===== src/rtl/iq_nwide_pkg.sv =====
// Shared types and helpers for the N-lane instruction queue.
package iq_nwide_pkg;

    // Widest lane configuration supported; lane counts are sized for it.
    localparam int unsigned LANE_MAX = 4;

    // Holds 0..LANE_MAX inclusive.
    typedef logic [2:0] lane_cnt_t;

    // Number of contiguous set bits starting at bit 0, looking at the low `lanes` bits only.
    function automatic lane_cnt_t lead_ones(input logic [LANE_MAX-1:0] vec,
                                            input int unsigned lanes);
        lane_cnt_t cnt;
        logic      run;
        cnt = '0;
        run = 1'b1;
        for (int unsigned i = 0; i < LANE_MAX; i++) begin
            if (run && (i < lanes) && vec[i]) begin
                cnt = cnt + lane_cnt_t'(1);
            end else begin
                run = 1'b0;
            end
        end
        return cnt;
    endfunction

    function automatic lane_cnt_t sat_min(input lane_cnt_t a, input lane_cnt_t b);
        return (a < b) ? a : b;
    endfunction

endpackage


===== src/rtl/iq_nwide_if.sv =====
// Fetch/backend bundle for the N-lane instruction queue.
interface iq_nwide_if
    import iq_nwide_pkg::*;
#(
    parameter int unsigned DATA_W = 32,
    parameter int unsigned DEPTH  = 16,
    parameter int unsigned LANES  = 2
);
    localparam int unsigned CNT_W = $clog2(DEPTH) + 1;

    logic [LANES-1:0]        in_valid;
    logic [LANES*DATA_W-1:0] in_data;
    logic                    in_ready;
    logic                    flush;
    logic                    stall;
    lane_cnt_t               width_lim;
    logic [LANES-1:0]        out_valid;
    logic [LANES*DATA_W-1:0] out_data;
    logic [CNT_W-1:0]        count;
    logic                    empty;
    logic                    full;

    // Fetch/backend side driving the queue.
    modport master (
        output in_valid, in_data, flush, stall, width_lim,
        input  in_ready, out_valid, out_data, count, empty, full
    );

    // The queue itself.
    modport slave (
        input  in_valid, in_data, flush, stall, width_lim,
        output in_ready, out_valid, out_data, count, empty, full
    );

endinterface


===== src/rtl/iq_nwide_prefix_count.sv =====
// Counts leading contiguous valid lanes starting at lane 0.
module iq_nwide_prefix_count
    import iq_nwide_pkg::*;
#(
    parameter int unsigned LANES = 2
) (
    input  logic [LANES-1:0] i_vec,
    output lane_cnt_t        o_cnt
);

    logic [LANE_MAX-1:0] w_vec;

    // Zero-extend to the widest lane configuration.
    always_comb begin
        w_vec             = '0;
        w_vec[LANES-1:0]  = i_vec;
    end

    assign o_cnt = lead_ones(w_vec, LANES);

endmodule


===== src/rtl/iq_nwide.sv =====
// N-lane instruction queue: multi-lane enqueue, width-limited registered dequeue,
// flush, stall and occupancy reporting.
module iq_nwide
    import iq_nwide_pkg::*;
#(
    parameter int unsigned DATA_W = 32,
    parameter int unsigned DEPTH  = 16,
    parameter int unsigned LANES  = 2
) (
    input  logic       i_clk,
    input  logic       i_rst,
    iq_nwide_if.slave  bus
);

    localparam int unsigned PTR_W = $clog2(DEPTH);
    localparam int unsigned CNT_W = PTR_W + 1;

    if ((LANES < 1) || (LANES > LANE_MAX)) begin : gen_bad_lanes
        $error("iq_nwide: LANES must be in 1..4");
    end
    if ((DEPTH < 2 * LANES) || ((DEPTH & (DEPTH - 1)) != 0)) begin : gen_bad_depth
        $error("iq_nwide: DEPTH must be a power of two and at least 2*LANES");
    end

    logic [DATA_W-1:0]       r_mem [DEPTH];
    logic [PTR_W-1:0]        r_head, r_tail;
    logic [CNT_W-1:0]        r_count;
    logic [LANES-1:0]        r_out_valid;
    logic [LANES*DATA_W-1:0] r_out_data;

    logic [PTR_W-1:0]        w_head_d, w_tail_d;
    logic [CNT_W-1:0]        w_count_d;
    logic [LANES-1:0]        w_out_valid_d;
    logic [LANES*DATA_W-1:0] w_out_data_d;
    lane_cnt_t               w_n_valid, w_n_enq, w_n_deq, w_wl_sat;
    logic                    w_in_ready;

    // Registered count only: a same-cycle dequeue does not free room for the enqueue.
    assign w_in_ready = (r_count <= CNT_W'(DEPTH - LANES));

    iq_nwide_prefix_count #(
        .LANES (LANES)
    ) u_prefix (
        .i_vec (bus.in_valid),
        .o_cnt (w_n_valid)
    );

    // Lane counts for this cycle; dequeue sees only the pre-enqueue occupancy.
    always_comb begin
        w_wl_sat = sat_min(bus.width_lim, lane_cnt_t'(LANES));
        w_n_enq  = '0;
        w_n_deq  = '0;
        if (w_in_ready && !bus.flush) begin
            w_n_enq = w_n_valid;
        end
        if (!bus.stall && !bus.flush) begin
            w_n_deq = (r_count < CNT_W'(w_wl_sat)) ? lane_cnt_t'(r_count) : w_wl_sat;
        end
    end

    // Pointer and occupancy next state; flush empties the queue.
    always_comb begin
        w_head_d  = r_head + PTR_W'(w_n_deq);
        w_tail_d  = r_tail + PTR_W'(w_n_enq);
        w_count_d = r_count + CNT_W'(w_n_enq) - CNT_W'(w_n_deq);
        if (bus.flush) begin
            w_head_d  = '0;
            w_tail_d  = '0;
            w_count_d = '0;
        end
    end

    // Output register next state; lanes not loaded keep their old data.
    always_comb begin
        w_out_valid_d = r_out_valid;
        w_out_data_d  = r_out_data;
        if (bus.flush) begin
            w_out_valid_d = '0;
        end else if (!bus.stall) begin
            for (int i = 0; i < LANES; i++) begin
                if (lane_cnt_t'(i) < w_n_deq) begin
                    w_out_valid_d[i]                  = 1'b1;
                    w_out_data_d[i*DATA_W +: DATA_W]  = r_mem[r_head + PTR_W'(i)];
                end else begin
                    w_out_valid_d[i] = 1'b0;
                end
            end
        end
    end

    // Storage write: accepted lanes go to consecutive slots from tail.
    always_ff @(posedge i_clk) begin
        if (i_rst) begin
            for (int i = 0; i < DEPTH; i++) begin
                r_mem[i] <= '0;
            end
        end else begin
            for (int i = 0; i < LANES; i++) begin
                if (lane_cnt_t'(i) < w_n_enq) begin
                    r_mem[r_tail + PTR_W'(i)] <= bus.in_data[i*DATA_W +: DATA_W];
                end
            end
        end
    end

    // Pointer, count and output registers.
    always_ff @(posedge i_clk) begin
        if (i_rst) begin
            r_head      <= '0;
            r_tail      <= '0;
            r_count     <= '0;
            r_out_valid <= '0;
            r_out_data  <= '0;
        end else begin
            r_head      <= w_head_d;
            r_tail      <= w_tail_d;
            r_count     <= w_count_d;
            r_out_valid <= w_out_valid_d;
            r_out_data  <= w_out_data_d;
        end
    end

    assign bus.in_ready  = w_in_ready;
    assign bus.full      = !w_in_ready;
    assign bus.empty     = (r_count == '0);
    assign bus.count     = r_count;
    assign bus.out_valid = r_out_valid;
    assign bus.out_data  = r_out_data;

endmodule


===== src/flat_wrapper.sv =====
// flat-port wrapper written by rule: the top's interface ports become plain ports
module iq_nwide_flat import iq_nwide_pkg::*;
#(
    parameter int unsigned DATA_W = 32,
    parameter int unsigned DEPTH  = 16,
    parameter int unsigned LANES  = 2
)
  (i_clk, i_rst, bus_in_valid, bus_in_data, bus_flush, bus_stall, bus_width_lim, bus_in_ready, bus_out_valid, bus_out_data, bus_count, bus_empty, bus_full);
  iq_nwide_if #(.DATA_W(DATA_W), .DEPTH(DEPTH), .LANES(LANES)) bus_i ();
  input  logic i_clk;
  input  logic i_rst;
  input wire logic [$bits(bus_i.in_valid)-1:0] bus_in_valid;
  input wire logic [$bits(bus_i.in_data)-1:0] bus_in_data;
  input wire logic [$bits(bus_i.flush)-1:0] bus_flush;
  input wire logic [$bits(bus_i.stall)-1:0] bus_stall;
  input wire logic [$bits(bus_i.width_lim)-1:0] bus_width_lim;
  output wire logic [$bits(bus_i.in_ready)-1:0] bus_in_ready;
  output wire logic [$bits(bus_i.out_valid)-1:0] bus_out_valid;
  output wire logic [$bits(bus_i.out_data)-1:0] bus_out_data;
  output wire logic [$bits(bus_i.count)-1:0] bus_count;
  output wire logic [$bits(bus_i.empty)-1:0] bus_empty;
  output wire logic [$bits(bus_i.full)-1:0] bus_full;
  assign bus_i.in_valid = bus_in_valid;
  assign bus_i.in_data = bus_in_data;
  assign bus_i.flush = bus_flush;
  assign bus_i.stall = bus_stall;
  assign bus_i.width_lim = bus_width_lim;
  assign bus_in_ready = bus_i.in_ready;
  assign bus_out_valid = bus_i.out_valid;
  assign bus_out_data = bus_i.out_data;
  assign bus_count = bus_i.count;
  assign bus_empty = bus_i.empty;
  assign bus_full = bus_i.full;
  iq_nwide #(.DATA_W(DATA_W), .DEPTH(DEPTH), .LANES(LANES)) u_core (.i_clk(i_clk), .i_rst(i_rst), .bus(bus_i));
endmodule

===== config.mk =====
export PLATFORM = ihp-sg13g2
export DESIGN_NAME = iq_nwide_flat
export DESIGN_NICKNAME = d
export VERILOG_FILES = /design/src/rtl/iq_nwide_pkg.sv /design/src/rtl/iq_nwide_if.sv /design/src/rtl/iq_nwide_prefix_count.sv /design/src/rtl/iq_nwide.sv /design/src/flat_wrapper.sv
export SDC_FILE = /design/constraint.sdc
export NUM_CORES = 1
export LEC_CHECK = 0
export BUFFER_PORTS_ARGS = -buffer_cell sg13g2_buf_2
export CAP_MARGIN = 10
export CORE_MARGIN = 22
export CORE_UTILIZATION = 56
export DETAILED_ROUTE_END_ITERATION = 12
export PLACE_DENSITY = 0.8
export REMOVE_ABC_BUFFERS = 1
export SYNTH_ARGS = -nofsm -noshare
export SYNTH_HDL_FRONTEND = slang
export SYNTH_SLANG_ARGS = --single-unit

===== constraint.sdc =====
create_clock -name i_clk -period 1.5 [get_ports i_clk]
set_input_delay 0 -clock i_clk [delete_from_list [all_inputs] [get_ports i_clk]]
set_output_delay 0 -clock i_clk [all_outputs]
set_load 0.005 [all_outputs]

==> metrics.cfg, run 1 <==
[yosys]
ys_seq_elements = 591
ys_types = 39
syn_inst = 3592
netlist_area_sq_um = 65000
seq_area_frac_synth_pct = 44.6
ys_warn_count = 1
avgSynthCellArea_sq_um = 18.1
ys.flop_type = dfrbpq_1

[routing]
wl_metal3_um = 75600
routed_via_density = 7.02
wire_per_inst_um = 37.5
vias = 33400
top_layer = Metal5
drt_iter0_markers = 3314
wirelength_metal2_um = 83500
postRouteAntennaNets = 0
routed_wl_um = 179000
firstDrtPassIters = 5
drcViolationCount = 0
route.metal4.wl_um = 18600

[grt]
grt_pass1_vias = 31500
grt_usage_pct = 15.0
grt_max_degree = 17
antenna_found_initial = 0
grt_pass1_wl_um = 255000
gr-total-overflow = 0

[timing]
final.period_utilization_pct = 103
slew_violations = 0
worst_pin_slew_ns = 0.335
relSlewSlack_pct = 86.6
setup_ws_ns = -0.0498
setup_viol = 44
finClkSkew_ns = 0.0314
max_freq_mhz = 645
period_minus_slack_ns = 1.55
finalHoldViolCount = 0
grt_setup_unrepaired = yes
fin_tns_setup_ns = -0.483
hold_ws_ns = 0.0566
drv_fanout = 1

[worst_setup_path]
worstSetupStartpoint = u_core.bus.count[1]
cp.arrival_ns = 1.76
end_kind = register
max_stage_delay_ns = 0.22
r2r_setup_slack_ns = -0.05
rr_worst_depth = 10
cpMaxStageDelayCell = and4_2
r2r_start = u_core.bus.count[1]
cp-start-kind = register
critPathMaxFanout = 6
path_cells = and4_2 > nor4_2 > buf_2 > and2_1 > and2_2 > nor3_2 > buf_8 > buf_8 > nand2_1 > nand2_1
path_class = register to register
cp.required_ns = 1.71
r2r-end = u_core.r_mem[8][21]

[clock_tree]
clk_latency_ns = 0.36
h-tree-depth = 4
numCtsBuffers = 91
cts_tree = done
clkSinkCount = 591
cts_root_buf = buf_16
cts_buffer_depth = 3
clk_pin_slew_ns = 0.02

[cells_and_area]
register_area_sq_um = 29000
multi_input_area_sq_um = 29800
syn_to_final_growth_pct = 23.0
drive_gt1_share_pct = 21.3
nets = 4829
n_fill_cell = 4840
antenna-diode-count = 0
final_cell_count_no_fill = 4761

[run_status]
status = finished with violations
violations = max-fanout violations, negative setup slack

[die]
ioPinCount = 147
die_h_um = 385
die-area_sq_um = 148000
core_region_area_sq_um = 114000
row_count = 89
n_tap_cell = 0
start_util_pct = 56.7
die_w_um = 385

[run]
cap_violations = 0

[place]
placed_cells = 4535
portBuffers = 146
preCtsSetupSlack_ns = -0.165
hpwl_um = 130000
place_congestion = 0.521

[min_path]
hp-class = primary input to register
hold_path_depth = 5
min_to = u_core.r_tail[1]
holdCritStartpoint = bus_in_valid[1]

[power_and_ir_drop]
p_per_area_nw_per_um2 = 479
p_leak_nw = 2840
total_power_mw = 38.3
peakVddDrop_v = 0.0161

where the power goes:
part,total [mW],switching [mW],internal [mW]
Sequential,21.6,0.0635,21.5
Combinational,2.29,1.28,1.01
Clock,14.4,5.00,9.39
cell usage in the layout (no fill, tap or decap), drive strengths merged, types with 6 or more instances in the layout:
master	n
nand2	1192
buf	984
tiehi	591
dfrbpq	591
a22oi	552
mux4	214
a21oi	140
o21ai	105
dlygate4sd3	68
nor2b	64
mux2	56
nor2	39
nor3	36
and2	24
inv	17
and3	16
nand2b	14
a221oi	13
nand3	10
xor2	7
xnor2	6
a21o	6
or2	6
sequential cells by signal, indices dropped and copies added, names as in the netlist:
register	cells
u_core.r_mem	512
u_core.bus.out_data	64
u_core.bus.count	5
u_core.r_head	4
u_core.r_tail	4
u_core.bus.out_valid	2
metal layers:
metal	up-vias	track usage [%]
Metal1	15200	-
Metal2	15800	36.4
Metal3	2355	23.4
Metal4	95	1.61
Metal5	-	0.138
cells in the mapped netlist (7+ instances only):
library cell	number	share of area [%]
nand2_1	971	11
dfrbpq_1	591	45
a22oi_1	552	9.2
buf_1	225	2.5
nand2_2	221	3.7
mux4_1	214	13
a21oi_1	139	1.9
o21ai_1	105	1.5
buf_2	83	1.2
buf_4	70	1.6
nor2b_1	64	0.89
buf_8	61	2.2
mux2_1	56	1.6
nor2_1	38	0.42
buf_16	35	2.4
and2_1	19	0.27
nor3_1	19	0.27
nor3_2	17	0.43
inv_1	16	0.13
nand2b_1	14	0.20
a221oi_1	13	0.29
nand3_1	10	0.14
and3_1	9	0.18
and3_2	7	0.14
xor2_1	7	0.16
area by class of cell:
type                    instances  area share, %
clock buffers                  97           5.51
clock inverters                 1        0.00681
inverters                      16          0.111
multi-input cells            2510           37.3
flip-flops and latches        591           36.2
tie cells                     591           5.37
repair buffers                955           15.5
timing repair:
item,4_1_cts,5_1_grt
setup buffers,24,39
gates resized for setup,44,224
hold buffers,68,0
pin swaps,13,22
endpoints found under the hold margin,241,0
endpoints found under the setup margin,427,519
worst max-delay path: cells and delay by family (launching register included):
kind,cells,cell delay (ns)
buf+inv,3,0.35
flops,1,0.18
simple gates,7,0.85
worst max-delay path by stage:
stage | endpoint | slack, ns
2_1_floorplan | u_core.bus.out_data[58] | -7.10
3_3_place_gp | u_core.bus.out_data[44] | -0.10
3_5_place_dp | u_core.bus.out_data[45] | -0.17
4_1_cts | u_core.r_mem[8][27] | 0.0005
5_1_grt | u_core.r_mem[1][0] | -0.22
6_report | u_core.r_mem[8][21] | -0.05
logic make-up (layout without fill, tap and decap cells):
group	Yosys count	in the layout	share of synthesized area, %
flip-flops	591	591	44.6
AO/OA/AOI/OAI	816	816	13.1
XOR/XNOR	13	13	0.291
multiplexers	270	270	14.1
AND/OR/NAND/NOR	1411	1411	17.9
buffers and inverters	490	1069	10.0
other	1	591	0.0112
stage by stage:
step	utilization, %	cell area, sq um
4_1_cts	68.3	78200
2_1_floorplan	-	62800
3_5_place_dp	63.1	72200
3_3_place_gp	63.1	72200
5_1_grt	69.8	79900
6_report	69.8	79900
(Power assumes the default switching activity.)
==> run 2: changes to the inputs <==
Settings changed: CELL_PAD_IN_SITES_DETAIL_PLACEMENT from default to 2, CELL_PAD_IN_SITES_GLOBAL_PLACEMENT from default to 2, CORE_UTILIZATION 56 to 40, PLACE_DENSITY 0.8 to 0.81.
==> metrics.cfg, run 2 (same netlist as run 1, synthesis figures left out) <==
[run_status]
status = finished with violations
violations = max-fanout violations, negative setup slack

[worst_setup_path]
cp.required_ns = 1.73
r2r_start = u_core.r_head[1]
max_stage_delay_ns = 0.22
critPathTopFamily = buffers and inverters
worstSetupStartpoint = u_core.r_head[1]
end_kind = register
path_cells = buf_8 > buf_8 > buf_1 > buf_8 > mux4_1 > nor2b_1 > a21oi_1 > o21ai_1 > nor3_1 > nor2_1
path_class = register to register
cp.depth = 10
worst-path-buf-inv = 4
cp-start-kind = register
cpMaxStageDelayCell = dfrbpq_2
path_common_cell = buf_8
critPathMaxFanout = 8
rr_worst_depth = 10
cp.arrival_ns = 1.94

[timing]
setup_viol = 514
grt_setup_unrepaired = yes
max_freq_mhz = 586
period_minus_slack_ns = 1.71
drv_fanout = 1
slew_violations = 0
finalHoldViolCount = 0
setup_ws_ns = -0.206
final.period_utilization_pct = 114
relSlewSlack_pct = 76.2
worst_pin_slew_ns = 0.596
finClkSkew_ns = 0.0201
hold_ws_ns = 0.131

[cells_and_area]
largest_reg_flops = 512
fin_util_pct = 51.3
nets = 4874
final_cell_count_no_fill = 4806
drive_gt1_share_pct = 25.8
regMostFlops = u_core.r_mem
final_area_sq_um = 82800
syn_to_final_growth_pct = 27.5
layout_common_cells = nand2_1 (746), tiehi (591), dfrbpq_1 (587)
antenna-diode-count = 0
mostFrequentLayoutCell = nand2_1

[clock_tree]
clk_pin_slew_ns = 0.03
cts_tree = done
h-tree-depth = 4
cts_buffer_depth = 3
clk_latency_ns = 0.36
cts_root_buf = buf_16
clkSinkCount = 591
numCtsBuffers = 91

[grt]
gr-total-overflow = 0
antenna_found_initial = 0
grt_usage_pct = 13.6
grt_pass1_vias = 33500
grt_max_degree = 17
grt_pass1_wl_um = 305000

[min_path]
holdCritStartpoint = bus_in_data[49]
hp-class = primary input to register
hold_path_depth = 4

[routing]
wirelength_metal2_um = 124000
routed_wl_um = 245000
route.metal4.wl_um = 23000
wire_per_inst_um = 51.0
vias = 35400
firstDrtPassIters = 7
postRouteAntennaNets = 0
drt_iter0_markers = 3438
drcViolationCount = 0
routed_via_density = 7.37
wl_metal3_um = 98100

[power_and_ir_drop]
peakVddDrop_v = 0.0185
p_leak_nw = 5490
p_per_area_nw_per_um2 = 473

[place]
portBuffers = 146
dpl_cell_area_sq_um = 73100
placed_cells = 4556
place_congestion = 0.498
hpwl_um = 157000

[run]
cap_violations = 0

[die]
ioPinCount = 147
die-area_sq_um = 200000
core_region_area_sq_um = 161000
n_tap_cell = 0
start_util_pct = 40.3
die_h_um = 447
row_count = 106
die_w_um = 447

[run 2: area by class of cell]
cell class	instances	area, sq um
fillers	9644	78600
multi-input cells	2510	30500
flip-flops and latches	591	29000
repair buffers	1000	14600
clock buffers	97	4400
tie cells	591	4290
inverters	16	92.5
clock inverters	1	5.44
[run 2: routing by layer]
layer	global-route usage (%)	up-vias	part of all wire, %
Metal1	-	15300	-
Metal2	33.8	17900	50
Metal3	20.6	2178	40
Metal4	1.46	58	9.4
Metal5	0	-	0.21
[run 2: worst reg2reg max path, stage delays in order (launching register included)]
cell,delay (ns)
dfrbpq_2,0.22
buf_8,0.11
buf_8,0.08
buf_1,0.16
buf_8,0.14
mux4_1,0.22
nor2b_1,0.10
a21oi_1,0.16
o21ai_1,0.09
nor3_1,0.21
nor2_1,0.08
[run 2: through the flow]
stage / setup TNS [ns] / power [mW] / setup WS (ns)
after floorplan: -822.08 / 22.8 / -7.10
after global placement: -4.46 / 23.7 / -0.0910
after detailed placement: -14.70 / 23.7 / -0.280
after CTS: -0.0417 / 38.5 / -0.0103
after global routing: -69.38 / 39.7 / -0.270
final: -39.54 / 39.2 / -0.206
[run 2: report_power, final]
group | total [mW] | switching (mW) | internal, mW
Combinational | 2.62 | 1.49 | 1.13
Sequential | 21.6 | 0.0723 | 21.5
Clock | 15.0 | 5.57 | 9.40
Total | 39.2 | 7.14 | 32.0
[run 2: worst paths after layout]
kind,endpoint,slack (ns)
min reg2reg,u_core.r_mem[1][31],0.28
max reg2reg,u_core.bus.out_data[46],-0.21
min,u_core.r_mem[8][17],0.13
max,u_core.bus.out_data[46],-0.21
[run 2: what timing repair did]
| action | in CTS | in global routing |
|---|---|---|
| endpoints found under the setup margin | 355 | 566 |
| setup buffers | 25 | 74 |
| hold buffers | 67 | 0 |
| pin swaps | 16 | 65 |
| gates resized for setup | 90 | 443 |
| endpoints found under the hold margin | 262 | 0 |
==> run 3: changes to the inputs <==
Settings changed: BUFFER_PORTS_ARGS -buffer_cell sg13g2_buf_2 to default, CORE_UTILIZATION 40 to 41, DONT_BUFFER_PORTS from default to 1, SKIP_CTS_REPAIR_TIMING from default to 1.
==> metrics.cfg, run 3 (same netlist as run 1, synthesis figures left out) <==
[run_status]
status = finished with violations
violations = negative hold slack, max-fanout violations, negative setup slack

[power_and_ir_drop]
p_int_mw = 31.8
p_seq_share_pct = 56.0
p_leak_nw = 5490
switching_share_pct = 17.5
p_per_area_nw_per_um2 = 494
peakVddDrop_v = 0.0267
p_clk_share_pct = 38.3
p_comb_share_pct = 5.7
total_power_mw = 38.5
power_switching_mw = 6.75

[timing]
fin_tns_setup_ns = -17.96
hold_ws_ns = -0.00554
drv_fanout = 68
setup_ws_ns = -0.185
finalHoldViolCount = 5
finClkSkew_ns = 0.0162
worst_pin_slew_ns = 0.809
grt_setup_unrepaired = yes
period_minus_slack_ns = 1.69
slew_violations = 0
final.period_utilization_pct = 112
relSlewSlack_pct = 67.7
max_freq_mhz = 593
setup_viol = 342

[clock_tree]
clkSinkCount = 591
clk_pin_slew_ns = 0.03
numCtsBuffers = 91
h-tree-depth = 4
clk_latency_ns = 0.35
cts_buffer_depth = 3
cts_root_buf = buf_16
cts_tree = done

[place]
placed_cells = 4263
place_congestion = 0.502
preCtsSetupSlack_ns = -0.368
portBuffers = 0
hpwl_um = 151000
dpl_cell_area_sq_um = 70500

[worst_setup_path]
max_stage_delay_ns = 0.23
end_kind = register
critPathMaxFanout = 8
r2r_setup_slack_ns = -0.19
cp.required_ns = 1.73
cp-start-kind = register
cpMaxStageDelayCell = and4_2
path_cells = and4_2 > nor3_2 > buf_8 > and2_1 > buf_1 > and2_2 > nor3_2 > buf_2 > buf_2 > buf_8 > buf_8 > nand2_1 > nand2_1
cp.arrival_ns = 1.91
r2r_start = u_core.bus.count[3]
r2r-end = u_core.r_mem[5][26]
path_class = register to register
rr_worst_depth = 13
path_common_cell = buf_8

[routing]
firstDrtPassIters = 5
drt_iter0_markers = 2595
drcViolationCount = 0
postRouteAntennaNets = 0
routed_wl_um = 221000
wire_per_inst_um = 49.0
vias = 32200
routed_via_density = 7.16

[min_path]
holdCritStartpoint = i_rst
hold_path_depth = 3
hp-class = primary input to register
min_to = u_core.bus.count[4]

[die]
ioPinCount = 147
n_tap_cell = 0
die_w_um = 442
die_h_um = 442
row_count = 105
core_region_area_sq_um = 158000
die-area_sq_um = 195000
start_util_pct = 41.1

[cells_and_area]
regMostFlops = u_core.r_mem
syn_to_final_growth_pct = 20.0
nets = 4567
n_fill_cell = 9530
drive_gt1_share_pct = 19.4
final_cell_count_no_fill = 4499
final_area_sq_um = 78000
fin_util_pct = 49.4
largest_reg_flops = 512
antenna-diode-count = 0
mostFrequentLayoutCell = nand2_1
layout_common_cells = nand2_1 (936), tiehi (591), dfrbpq_1 (586)

[run]
cap_violations = 0

[grt]
grt_max_degree = 72
antenna_found_initial = 0
grt_usage_pct = 13.3
grt_pass1_vias = 31700
grt_pass1_wl_um = 291000
gr-total-overflow = 0

run 3: layout make-up:
type	count	area, sq um	area share (%)
flip-flops and latches	591	29000	37.2
inverters	16	87.1	0.112
tie cells	591	4290	5.50
clock buffers	97	4400	5.64
clock inverters	1	5.44	0.00698
multi-input cells	2510	29700	38.1
repair buffers	693	10500	13.5
run 3: worst max path at each step:
stage / slack [ns] / to / cells after the start / from
CTS: -0.36 / u_core.bus.out_data[52] / 9 / u_core.r_head[0]
finish: -0.19 / u_core.r_mem[5][26] / 13 / u_core.bus.count[3]
global route: -0.24 / u_core.r_mem[5][18] / 13 / u_core.bus.count[3]
floorplan: -7.10 / u_core.bus.out_data[58] / 6 / u_core.r_head[1]
detailed placement: -0.37 / u_core.bus.out_data[60] / 8 / u_core.r_head[0]
global placement: -0.31 / u_core.bus.out_data[52] / 9 / u_core.r_head[0]
run 3: power by group through the flow:
stage | Sequential (mW) | Clock (mW) | Combinational (mW)
2_1_floorplan | 21.8 | 0 | 1.02
3_3_place_gp | 21.7 | 0 | 1.45
3_5_place_dp | 21.8 | 0 | 1.48
4_1_cts | 21.6 | 14.6 | 1.49
5_1_grt | 21.6 | 15.3 | 2.33
6_report | 21.6 | 14.8 | 2.20
run 3: critical path, delay by kind of cell (launching register included):
kind,cells,cell delay [ns]
buffers and inverters,6,0.59
and+or+nand+nor,7,0.78
DFF,1,0.19
run 3: routing by layer:
metal	routed length [um]	GRT usage [%]	up-vias
Metal1	-	-	14600
Metal2	112000	33.0	16000
Metal3	91500	20.7	1551
Metal4	16900	0.754	34
Metal5	340	0.107	-
